### config.mk
export PLATFORM = asap7
export DESIGN_NAME = biaspool_shuffler_flat
export DESIGN_NICKNAME = d
export VERILOG_FILES = /design/src/rtl/biaspool_shuffler_if.sv /design/src/rtl/biaspool_shuffler.sv /design/src/flat_wrapper.sv
export SDC_FILE = /design/constraint.sdc
export NUM_CORES = 1
export LEC_CHECK = 0
export ABC_AREA = 1
export BUFFER_PORTS_ARGS = -buffer_cell BUFx2_ASAP7_75t_R
export CAP_MARGIN = 10
export CORE_MARGIN = 1
export CORE_UTILIZATION = 62
export CORNER = TC
export CTS_CLUSTER_DIAMETER = 5
export CTS_CLUSTER_SIZE = 16
export DETAILED_ROUTE_END_ITERATION = 12
export HOLD_SLACK_MARGIN = 15.0
export PLACE_DENSITY = 0.83
export SETUP_SLACK_MARGIN = 10.0
export SYNTH_ARGS = -nofsm -noshare
export SYNTH_HDL_FRONTEND = slang
export SYNTH_SLANG_ARGS = --single-unit
### constraint.sdc
# times in ps, capacitances in fF
create_clock -name clock -period 448 [get_ports clock]
set_input_delay 22.4 -clock clock [delete_from_list [all_inputs] [get_ports clock]]
set_output_delay 22.4 -clock clock [all_outputs]
set_load 2 [all_outputs]
### src/rtl/biaspool_shuffler_if.sv
// Write-side bundle between the seed/control logic, the shuffler and a row bias pool.
// master: the shuffler; slave: whoever drives start/seed and observes the pool writes.
`ifndef GRID_LEN
`define GRID_LEN 9
`endif

interface biaspool_shuffler_if #(
  parameter int unsigned w = `GRID_LEN
) ();
  logic         start;
  logic [15:0]  seed;
  logic         busy;
  logic         done;
  logic         wr_en;
  logic [w:0]   wr_index;
  logic [w-1:0] wr_value;

  modport master (input start, seed, output busy, done, wr_en, wr_index, wr_value);
  modport slave  (output start, seed, input busy, done, wr_en, wr_index, wr_value);
endinterface

### src/rtl/biaspool_shuffler.sv
// Fisher-Yates shuffle of the w one-hot values driven by a 16-bit LFSR, then written
// entry by entry into the bias pool; entry w always receives zero.
`ifndef GRID_LEN
`define GRID_LEN 9
`endif

module biaspool_shuffler #(
  parameter int unsigned w = `GRID_LEN
) (
  input  logic                clock,
  input  logic                reset,
  biaspool_shuffler_if.master bus
);

  localparam int unsigned IDXW = (w <= 2) ? 1 : $clog2(w);
  localparam int unsigned KW   = $clog2(w + 1);
  localparam logic [15:0] LFSR_DEFAULT = 16'hACE1;

  typedef enum logic [2:0] {IDLE, LOAD, DRAW, EMIT, DONE} state_t;

  state_t          state_q, state_d;
  logic [w-1:0]    perm_q [w];
  logic [w-1:0]    perm_d [w];
  logic [15:0]     lfsr_q, lfsr_d;
  logic [IDXW-1:0] i_q, i_d;
  logic [KW-1:0]   k_q, k_d;
  logic [IDXW-1:0] r;
  logic            busy_q, busy_d;
  logic            done_q, done_d;
  logic            wr_en_q, wr_en_d;
  logic [w:0]      wr_index_q, wr_index_d;
  logic [w-1:0]    wr_value_q, wr_value_d;

  always_comb begin
    state_d = state_q;
    perm_d  = perm_q;
    lfsr_d  = lfsr_q;
    i_d     = i_q;
    k_d     = k_q;
    r       = lfsr_q[IDXW-1:0];

    unique case (state_q)
      IDLE: begin
        if (bus.start) begin
          state_d = LOAD;
          lfsr_d  = (bus.seed == '0) ? LFSR_DEFAULT : bus.seed;
        end
      end
      LOAD: begin
        for (int unsigned n = 0; n < w; n++) perm_d[n] = w'(1) << n;
        i_d     = IDXW'(w - 1);
        k_d     = '0;
        state_d = (w > 1) ? DRAW : EMIT;
      end
      DRAW: begin
        lfsr_d = {lfsr_q[14:0], lfsr_q[15] ^ lfsr_q[13] ^ lfsr_q[12] ^ lfsr_q[10]};
        // Rejection sampling keeps the draw uniform when w is not a power of two.
        if (r <= i_q) begin
          perm_d[i_q] = perm_q[r];
          perm_d[r]   = perm_q[i_q];
          i_d         = i_q - IDXW'(1);
          if (i_q == IDXW'(1)) begin
            state_d = EMIT;
            k_d     = '0;
          end
        end
      end
      EMIT: begin
        if (k_q == KW'(w)) state_d = DONE;
        else               k_d     = k_q + KW'(1);
      end
      DONE:    state_d = IDLE;
      default: state_d = IDLE;
    endcase

    // Outputs are decoded from the next state so they appear registered in-cycle.
    busy_d     = (state_d == LOAD) || (state_d == DRAW) || (state_d == EMIT);
    done_d     = (state_d == DONE);
    wr_en_d    = (state_d == EMIT);
    wr_index_d = wr_en_d ? ((w + 1)'(1) << k_d) : '0;
    wr_value_d = '0;
    if (wr_en_d && (k_d < KW'(w))) wr_value_d = perm_d[k_d];
  end

  always_ff @(posedge clock) begin
    if (reset) begin
      state_q    <= IDLE;
      for (int unsigned n = 0; n < w; n++) perm_q[n] <= w'(1) << n;
      lfsr_q     <= LFSR_DEFAULT;
      i_q        <= '0;
      k_q        <= '0;
      busy_q     <= 1'b0;
      done_q     <= 1'b0;
      wr_en_q    <= 1'b0;
      wr_index_q <= '0;
      wr_value_q <= '0;
    end else begin
      state_q    <= state_d;
      perm_q     <= perm_d;
      lfsr_q     <= lfsr_d;
      i_q        <= i_d;
      k_q        <= k_d;
      busy_q     <= busy_d;
      done_q     <= done_d;
      wr_en_q    <= wr_en_d;
      wr_index_q <= wr_index_d;
      wr_value_q <= wr_value_d;
    end
  end

  assign bus.busy     = busy_q;
  assign bus.done     = done_q;
  assign bus.wr_en    = wr_en_q;
  assign bus.wr_index = wr_index_q;
  assign bus.wr_value = wr_value_q;

endmodule

### src/flat_wrapper.sv
// flat-port wrapper written by rule: the top's interface ports become plain ports
module biaspool_shuffler_flat 
#(
  parameter int unsigned w = `GRID_LEN
)
  (clock, reset, bus_start, bus_seed, bus_busy, bus_done, bus_wr_en, bus_wr_index, bus_wr_value);
  biaspool_shuffler_if #(.w(w)) bus_i ();
  input  logic clock;
  input  logic reset;
  input wire logic [$bits(bus_i.start)-1:0] bus_start;
  input wire logic [$bits(bus_i.seed)-1:0] bus_seed;
  output wire logic [$bits(bus_i.busy)-1:0] bus_busy;
  output wire logic [$bits(bus_i.done)-1:0] bus_done;
  output wire logic [$bits(bus_i.wr_en)-1:0] bus_wr_en;
  output wire logic [$bits(bus_i.wr_index)-1:0] bus_wr_index;
  output wire logic [$bits(bus_i.wr_value)-1:0] bus_wr_value;
  assign bus_i.start = bus_start;
  assign bus_i.seed = bus_seed;
  assign bus_busy = bus_i.busy;
  assign bus_done = bus_i.done;
  assign bus_wr_en = bus_i.wr_en;
  assign bus_wr_index = bus_i.wr_index;
  assign bus_wr_value = bus_i.wr_value;
  biaspool_shuffler #(.w(w)) u_core (.clock(clock), .reset(reset), .bus(bus_i));
endmodule
==> results of run 1 <==
path summary, 6_finish.rpt:
| check | startpoint | to | slack (ps) |
|---|---|---|---|
| min reg2reg | u_core.lfsr_q[8] | u_core.lfsr_q[8] | 53 |
| max reg2reg | u_core.i_q[1] | u_core.bus.wr_value[3] | 5 |
| max | u_core.i_q[1] | u_core.bus.wr_value[3] | 5 |
| min | reset | u_core.perm_q[73] | 19 |
critical path, cell delays in order (launching register included):
cell and delay (ps):
DFFHQNx2 75, INVx3 27, AOI22x1 15, NAND2x1 21, AOI21x1 29, INVx3 20, BUFx10 31, OA21x2 51
OAI21x1 17, AOI21x1 17, NOR2x1 18, NAND3x1 19, NAND2x1 13, AOI21x1 12
registers in the layout, indices dropped and copies added, names as in the netlist:
name and cells:
u_core.bus.wr_value 9, u_core.perm_q 81, u_core.bus.wr_index 10, u_core.state_q 2
u_core.bus.done 1, u_core.i_q 4, u_core.bus.busy 1, u_core.bus.wr_en 1
u_core.k_q 4, u_core.lfsr_q 16
per-stage QoR:
step	instances	util (%)	setup slack (ps)
after floorplan	1454	-	65.91
after global placement	1580	64.59	31.42
after detailed placement	1580	64.59	25.90
after CTS	1664	68.31	19.21
after global routing	1668	68.70	9.223
final	1668	68.70	4.974
cell type report:
cell class / instances / share of cell area [%]
inverters: 172 / 4.290
flip-flops and latches: 129 / 20.74
multi-input cells: 1063 / 62.80
well taps: 120 / 1.928
repair buffers: 152 / 6.916
clock buffers: 21 / 2.619
clock inverters: 11 / 0.7069
cells by family (layout without fill, tap and decap cells):
kind of cell,after synthesis,after routing,synth area share (%)
buf+inv,262,356,9.128
simple gates,357,357,20.67
xor+xnor,2,2,0.1931
flops,129,129,22.65
compound gates,704,704,47.36
routing by layer:
layer | wire (um) | GRT usage, % | vias up
M7 | 0 | 0 | -
M6 | 8 | 0 | 0
M3 | 2388 | 35.09 | 1617
M2 | 1371 | 36.33 | 7583
M1 | - | - | 5138
M4 | 857 | 6.193 | 196
M5 | 177 | 4.410 | 4
where the power goes:
group | leakage [uW] | total (uW) | internal [uW] | switching [uW]
clock | 0.00855 | 408 | 239 | 169
sequential | 0.0285 | 400 | 380 | 20.3
combinational | 0.136 | 647 | 217 | 430
total | 0.173 | 1450 | 835 | 619
Yosys cell counts (all sizes together):
cell type  instances  area [sq um]
AO21             157         13.73
OA211              7        0.8165
AOI22             48         6.998
OR4                3        0.3062
BUF               90         7.421
AND2              53         4.695
OR2                2        0.1750
INV              172         7.742
OA21              66         6.736
OAI21            157         18.31
NAND3             17         2.726
AND3              17         1.487
OA22               1        0.1458
NAND2            143         12.80
OR3                5        0.4374
AND5               1        0.1166
XOR2               2        0.3208
NOR3              17         2.726
AO221             14         2.041
DFFHQN           129         37.62
NOR2              97         8.661
AOI21            243         28.34
OAI22              9         1.312
AND4               2        0.2041
AO32               2        0.2333
what timing repair did:
item	in CTS	in global routing
setup buffers	0	4
gates resized for setup	0	8
setup endpoints to repair	0	9
endpoints found under the hold margin	61	0
hold buffers	52	0
==> reports/results.txt, run 1 <==
H-Tree Depth: 4
fin crit period: 443.0 ps
largest net degree at the start of global routing: 66
Synth Register Bits: 129
share of post-route cells with drive strength above 1: 22.09%
Placer Congestion: 0.6684
Mapped Area: 166.1 sq um
multi-input logic area: 114.0 sq um
achievable frequency: 2257 MHz
RSZ-0062 raised after global routing: yes
die area: 337.4 sq um
setup TNS: 0 ps
skew final: 5.827 ps
WP data required: 516 ps
Unique masters post-synth: 35
All-Layer GR Usage: 16.85%
routed len/inst: 2.879 um
final hold vios: 0
fillcell total: 1260
worst r2r path cells: 13
DR iter-0 viols: 260
design area: 181.5 sq um
Worst Tran Pin Value: 227.7 ps
Worst Setup End Kind: flop
Power Density: 8015 mW/mm^2
clock slew at reported path FFs: 17 ps
GR Overflow Total: 0
Max-slew headroom: 28.86%
Die Ht: 18.37 um
dpl cell area: 170.6 sq um
CTS sink count: 129
Seq/Total Area, Yosys: 22.65%
Critical Path AT: 511 ps
Antenna Diode Count: 0
hold slack final: 19.06 ps
row count: 60
DR pass1 iterations: 4
status: complete, no violations
cell leakage power: 0.1725 uW
Syn Inst Count: 1454
Register Area: 37.65 sq um
first-pass GRT wire length: 7125 um
Die X: 18.37 um
Final Max Tran Viols: 0
Clock Path Buffers: 2
Worst Hold Class: in2reg
Final nets: 1554
drt total wl: 4803 um
Final setup viols: 0
post-DP HPWL: 3306 um
Placeable Area: 264.2 sq um
Syn Area/Cell: 0.1142 sq um
Initial Util: 62.88%
YS warnings: 1
DRC errors left: 0
total power draw: 1455 uW
WHS Path Cells: 4
I/O Pins: 41
Final period util: 98.89%
critical path launch point type: flop
port buffer count: 40
VDD IR-drop max: 0.004339 V
syn nets: 1473
Root Driver: BUFx4
TritonCTS clock tree: done
commonest non-fill, non-tap cell in the layout: AOI21x1
CP Max Fanout: 65
clock latency on the worst-skew pair: 87 ps
vias in the first global route: 12.73k
Max Cap Viol: 0
most frequent cells in the layout: AOI21x1 (243), INVx1 (160), OAI21x1 (157), AO21x1 (157), NAND2x1 (138)
Synth-to-Final Area Change: 9.269%
Antenna Nets Post-Route: 0
Num CTS Buffers: 17
routed via count: 14.54k
post-DR vias/cell: 8.716
WS Path Type: reg2reg
(Power assumes the default switching activity.)
==> run 2, diff against run 1 <==
--- a/config.mk
+++ b/config.mk
@@ -6,7 +6,6 @@
 export NUM_CORES = 1
 export LEC_CHECK = 0
 export ABC_AREA = 1
-export BUFFER_PORTS_ARGS = -buffer_cell BUFx2_ASAP7_75t_R
 export CAP_MARGIN = 10
 export CORE_MARGIN = 1
 export CORE_UTILIZATION = 62
@@ -14,8 +13,9 @@
 export CTS_CLUSTER_DIAMETER = 5
 export CTS_CLUSTER_SIZE = 16
 export DETAILED_ROUTE_END_ITERATION = 12
+export DONT_BUFFER_PORTS = 1
 export HOLD_SLACK_MARGIN = 15.0
-export PLACE_DENSITY = 0.83
+export PLACE_DENSITY = 0.81
 export SETUP_SLACK_MARGIN = 10.0
 export SYNTH_ARGS = -nofsm -noshare
 export SYNTH_HDL_FRONTEND = slang
==> run 2 against run 1 <==
The run now ends with setup timing unresolved; hold slack got worse by 2.4 ps; via count is 0.99% lower; critical path depth up 2; power fell by 2.2%; sequential power about the same; highest routed layer unchanged.
==> reports/results.txt, run 2 (synthesized netlist as in run 1, its figures left out) <==
CP Max Fanout: 87
status: complete, but fails checks
Critical Path AT: 519 ps
max FFs per register: 81
DR iter-0 viols: 249
RSZ-0062 raised after global routing: no
routed len/inst: 2.853 um
post-DP HPWL: 3169 um
M3 routed WL: 2268 um
final hold vios: 0
DRC errors left: 0
CTS sink count: 129
routed wl M4: 867 um
All-Layer GR Usage: 16.61%
Placer Congestion: 0.6545
Power Density: 7889 mW/mm^2
achievable frequency: 2229 MHz
Final setup viols: 1
clock latency on the worst-skew pair: 92 ps
Worst Tran Pin Value: 186.5 ps
Most flops, register: u_core.perm_q
Die X: 18.37 um
first-pass GRT wire length: 7049 um
DR top layer: M6
Placeable Area: 264.2 sq um
vias in the first global route: 12.62k
cell leakage power: 0.1711 uW
Root Driver: BUFx4
Max Cap Viol: 0
Die Ht: 18.37 um
VDD IR-drop max: 0.005247 V
Clock Path Buffers: 2
wl on M2: 1361 um
commonest non-fill, non-tap cell in the layout: AOI21x1
WP data required: 518 ps
Num CTS Buffers: 17
Max-slew headroom: 41.71%
violated checks: setup timing
total power draw: 1423 uW
Synth-to-Final Area Change: 8.611%
clock slew at reported path FFs: 21 ps
Worst Setup End Kind: flop
H-Tree Depth: 4
I/O Pins: 41
most frequent cells in the layout: AOI21x1 (243), INVx1 (159), OAI21x1 (157), AO21x1 (157), NAND2x1 (138)
final core occ: 68.29%
drt total wl: 4721 um
DR pass1 iterations: 4
GR Overflow Total: 0
Worst Hold Class: in2reg
Final Max Tran Viols: 0
fin crit period: 448.7 ps
skew final: 11.11 ps
worst setup margin: -0.6511 ps
Final period util: 100.1%
Antenna Nets Post-Route: 0
largest net degree at the start of global routing: 88
TritonCTS clock tree: done
WS Path Type: reg2reg
Initial Util: 62.88%
Final nets: 1541
routed via count: 14.39k
post-DR vias/cell: 8.697
Antenna Diode Count: 0
port buffer count: 0
share of post-route cells with drive strength above 1: 21.30%
die area: 337.4 sq um
critical path launch point type: flop
row count: 60
==> run 2: repair_timing <==
action	in CTS	in global routing
endpoints found under the hold margin	92	0
setup buffers	0	12
hold buffers	72	0
setup endpoints to repair	0	9
==> run 2: through the flow <==
stage | hold WS, ps | setup slack, ps | std cells | setup TNS, ps | cell area (sq um)
2_1_floorplan | 37.17 | 65.91 | 1454 | 0 | 166.1
3_3_place_gp | 27.59 | 29.63 | 1539 | 0 | 167.7
5_1_grt | 17.54 | 11.59 | 1655 | 0 | 180.4
3_5_place_dp | 27.87 | 23.42 | 1539 | 0 | 167.7
6_report | 16.68 | -0.6511 | 1655 | -0.6511 | 180.4
4_1_cts | 16.40 | 16.20 | 1643 | 0 | 178.5
==> run 2: per-layer routing <==
| metal | track usage, % | vias to the layer above |
|---|---|---|
| M7 | 0 | - |
| M6 | 0 | 0 |
| M5 | 4.824 | 6 |
| M4 | 6.445 | 204 |
| M3 | 33.52 | 1515 |
| M2 | 36.32 | 7556 |
| M1 | - | 5113 |
==> run 2: final timing paths <==
check	end	slack [ps]	start	cells after the start
max	u_core.bus.wr_value[7]	-0.7	u_core.i_q[1]	15
min	u_core.state_q[0]	17	bus_start	3
max reg2reg	u_core.bus.wr_value[7]	-0.7	u_core.i_q[1]	15
min reg2reg	u_core.perm_q[78]	71	u_core.perm_q[78]	2
==> run 2: layout make-up <==
class,instances,area [sq um]
Multi-Input combinational cell,1063,113.9
Fill cell,1282,83.78
Sequential cell,129,37.62
Timing Repair Buffer,139,12.31
Inverter,172,7.800
Clock buffer,19,3.878
Tap cell,120,3.499
Clock inverter,13,1.458
==> run 2: where the power goes <==
group	switching, uW	internal (uW)
Sequential	19.7	379
Clock	170	197
Combinational	426	231
Total	616	807
==> run 2: worst max-delay path, cell delays in order (launching register included) <==
cell      delay [ps]
DFFHQNx1          66
BUFx6f            29
NAND2x2           10
OAI21x1            9
NAND2x1           13
AOI21x1           30
INVx3             18
BUFx24            33
BUFx12f           51
OAI21x1           11
OAI21x1           17
AOI21x1           16
NOR2x1            17
AOI21x1           21
NAND2x1           15
AOI21x1           13
==> run 3, diff against run 2 <==
--- a/config.mk
+++ b/config.mk
@@ -16,6 +16,7 @@
 export DONT_BUFFER_PORTS = 1
 export HOLD_SLACK_MARGIN = 15.0
 export PLACE_DENSITY = 0.81
+export RECOVER_POWER = 25
 export SETUP_SLACK_MARGIN = 10.0
 export SYNTH_ARGS = -nofsm -noshare
 export SYNTH_HDL_FRONTEND = slang
==> run 3 against run 2 <==
The run still ends with setup timing unresolved; combinational power up 0.6%; flip-flop and latch count did not move; sequential share of layout area hardly changed; clock power is essentially flat; critical path depth is the same; final area about the same; critical path type unchanged.
==> reports/results.txt, run 3 (synthesized netlist as in run 1, its figures left out) <==
status: complete, but fails checks
violated checks: setup timing
row count: 60
Inst Count DP: 1539
Antenna Diode Count: 0
most frequent cells in the layout: AOI21x1 (243), INVx1 (160), OAI21x1 (157), AO21x1 (157), NAND2x1 (138)
Worst Tran Pin Value: 221.6 ps
final cell count without fillers: 1655
CTS sink count: 129
first-pass GRT wire length: 7049 um
Final Max Tran Viols: 0
Logic pwr share: 46.3%
CP cell instances: BUFx6f, NAND2x2, OAI21x1, NAND2x1, AOI21x1, INVx3, BUFx24, BUFx12f, OAI21x1, OAI21x1, AOI21x1, NOR2x1, AOI21x1, NAND2x1, AOI21x1
Die X: 18.37 um
max FFs per register: 81
Most flops, register: u_core.perm_q
final hold vios: 0
H-Tree Depth: 4
NetSw: 617.4 uW
post-DR vias/cell: 8.659
TritonCTS clock tree: done
multi-input logic area: 113.9 sq um
Die Ht: 18.37 um
All-Layer GR Usage: 16.61%
Max stage delay on crit path: 66 ps
critical path launch point type: flop
Synth-to-Final Area Change: 8.584%
DR pass1 iterations: 4
die area: 337.4 sq um
WS Path Type: reg2reg
DRC errors left: 0
largest net degree at the start of global routing: 88
Placeable Area: 264.2 sq um
Num CTS Buffers: 17
Initial Util: 62.88%
drt total wl: 4723 um
total power draw: 1427 uW
Final nets: 1541
Worst Hold Class: in2reg
routed len/inst: 2.854 um
skew final: 9.957 ps
fillcell total: 1284
M3 routed WL: 2278 um
routed wl M4: 873 um
post-DP HPWL: 3169 um
clock slew at reported path FFs: 21 ps
DR iter-0 viols: 240
share of post-route cells with drive strength above 1: 21.24%
clock latency on the worst-skew pair: 91 ps
most used cell, CP: AOI21x1
worst slack, placed: 23.42 ps
VDD IR-drop max: 0.005254 V
sequential power share: 28.0%
Register Area: 37.62 sq um
worst setup margin: -12.69 ps
Worst Setup End Kind: flop
clock power share: 25.7%
vias in the first global route: 12.62k
wl on M2: 1354 um
Antenna Nets Post-Route: 0
Final period util: 102.8%
Max Cap Viol: 0
Worst Path Buf+Inv: 4
fin crit period: 460.7 ps
Top delay family on crit path: buffers and inverters
commonest non-fill, non-tap cell in the layout: AOI21x1
slowest cell on the critical path: DFFHQNx1
switching share of power: 43.26%
port buffer count: 0
Final setup viols: 9
Clock Path Buffers: 2
cell leakage power: 0.1710 uW
WP data required: 518 ps
CP Max Fanout: 87
Critical Path AT: 531 ps
cell-internal power: 809.4 uW
Power Density: 7912 mW/mm^2
RSZ-0062 raised after global routing: no
GR Overflow Total: 0
Root Driver: BUFx4
achievable frequency: 2171 MHz
Max-slew headroom: 30.75%
Placer Congestion: 0.6545
routed via count: 14.33k
I/O Pins: 41
[run 3: cell types whose count changed in the layout (fill, tap and decap cells not counted)]
cell,delta
INVx1,+1
BUFx2,+2
BUFx3,-2
INVx2,-1
[run 3: tightest hold or removal path, delay by kind of cell]
family                 cells  cell delay, ps
AOI/OAI and AO/OA          1              39
buffers and inverters      1              16
and+or+nand+nor            1              44
[run 3: area by class of cell]
class / count / area share [%]
inverter: 172 / 4.317
clock buffer: 19 / 2.150
clock inverter: 13 / 0.8083
sequential: 129 / 20.86
multi-input combinational: 1063 / 63.12
timing repair buffer: 139 / 6.806
tap: 120 / 1.940
[run 3: final timing paths]
kind                     start                endpoint  slack [ps]  cells after the start
min reg2reg  u_core.perm_q[78]       u_core.perm_q[78]          71                      2
min                  bus_start       u_core.state_q[0]          18                      3
max              u_core.i_q[1]  u_core.bus.wr_value[7]         -13                     15
max reg2reg      u_core.i_q[1]  u_core.bus.wr_value[7]         -13                     15
[run 3: what timing repair did]
action	CTS	global route
hold endpoints to repair	92	0
hold buffers	72	0
setup buffers	0	12
endpoints found under the setup margin	0	9
[run 3: power groups by stage]
stage	registers [uW]	logic [uW]	clock network, uW
after floorplan	406	534	0
after global placement	410	595	0
after detailed placement	410	600	0
after CTS	399	622	364
after global routing	400	671	375
final	399	661	367
[run 3: stage by stage]
step	hold slack (ps)	setup TNS, ps	util (%)	area [sq um]
CTS	16.40	0	67.57	178.5
floorplan	37.17	0	-	166.1
finish	18.09	-58.98	68.27	180.4
global route	17.71	0	68.27	180.4
detailed placement	27.87	0	63.49	167.7
global placement	27.59	0	63.49	167.7
[run 3: layer usage]
layer | global-route usage, % | part of all wire [%]
M7 | 0 | 0
M6 | 0 | 0.11
M3 | 33.52 | 48
M5 | 4.824 | 4.4
M4 | 6.445 | 18
M2 | 36.32 | 29
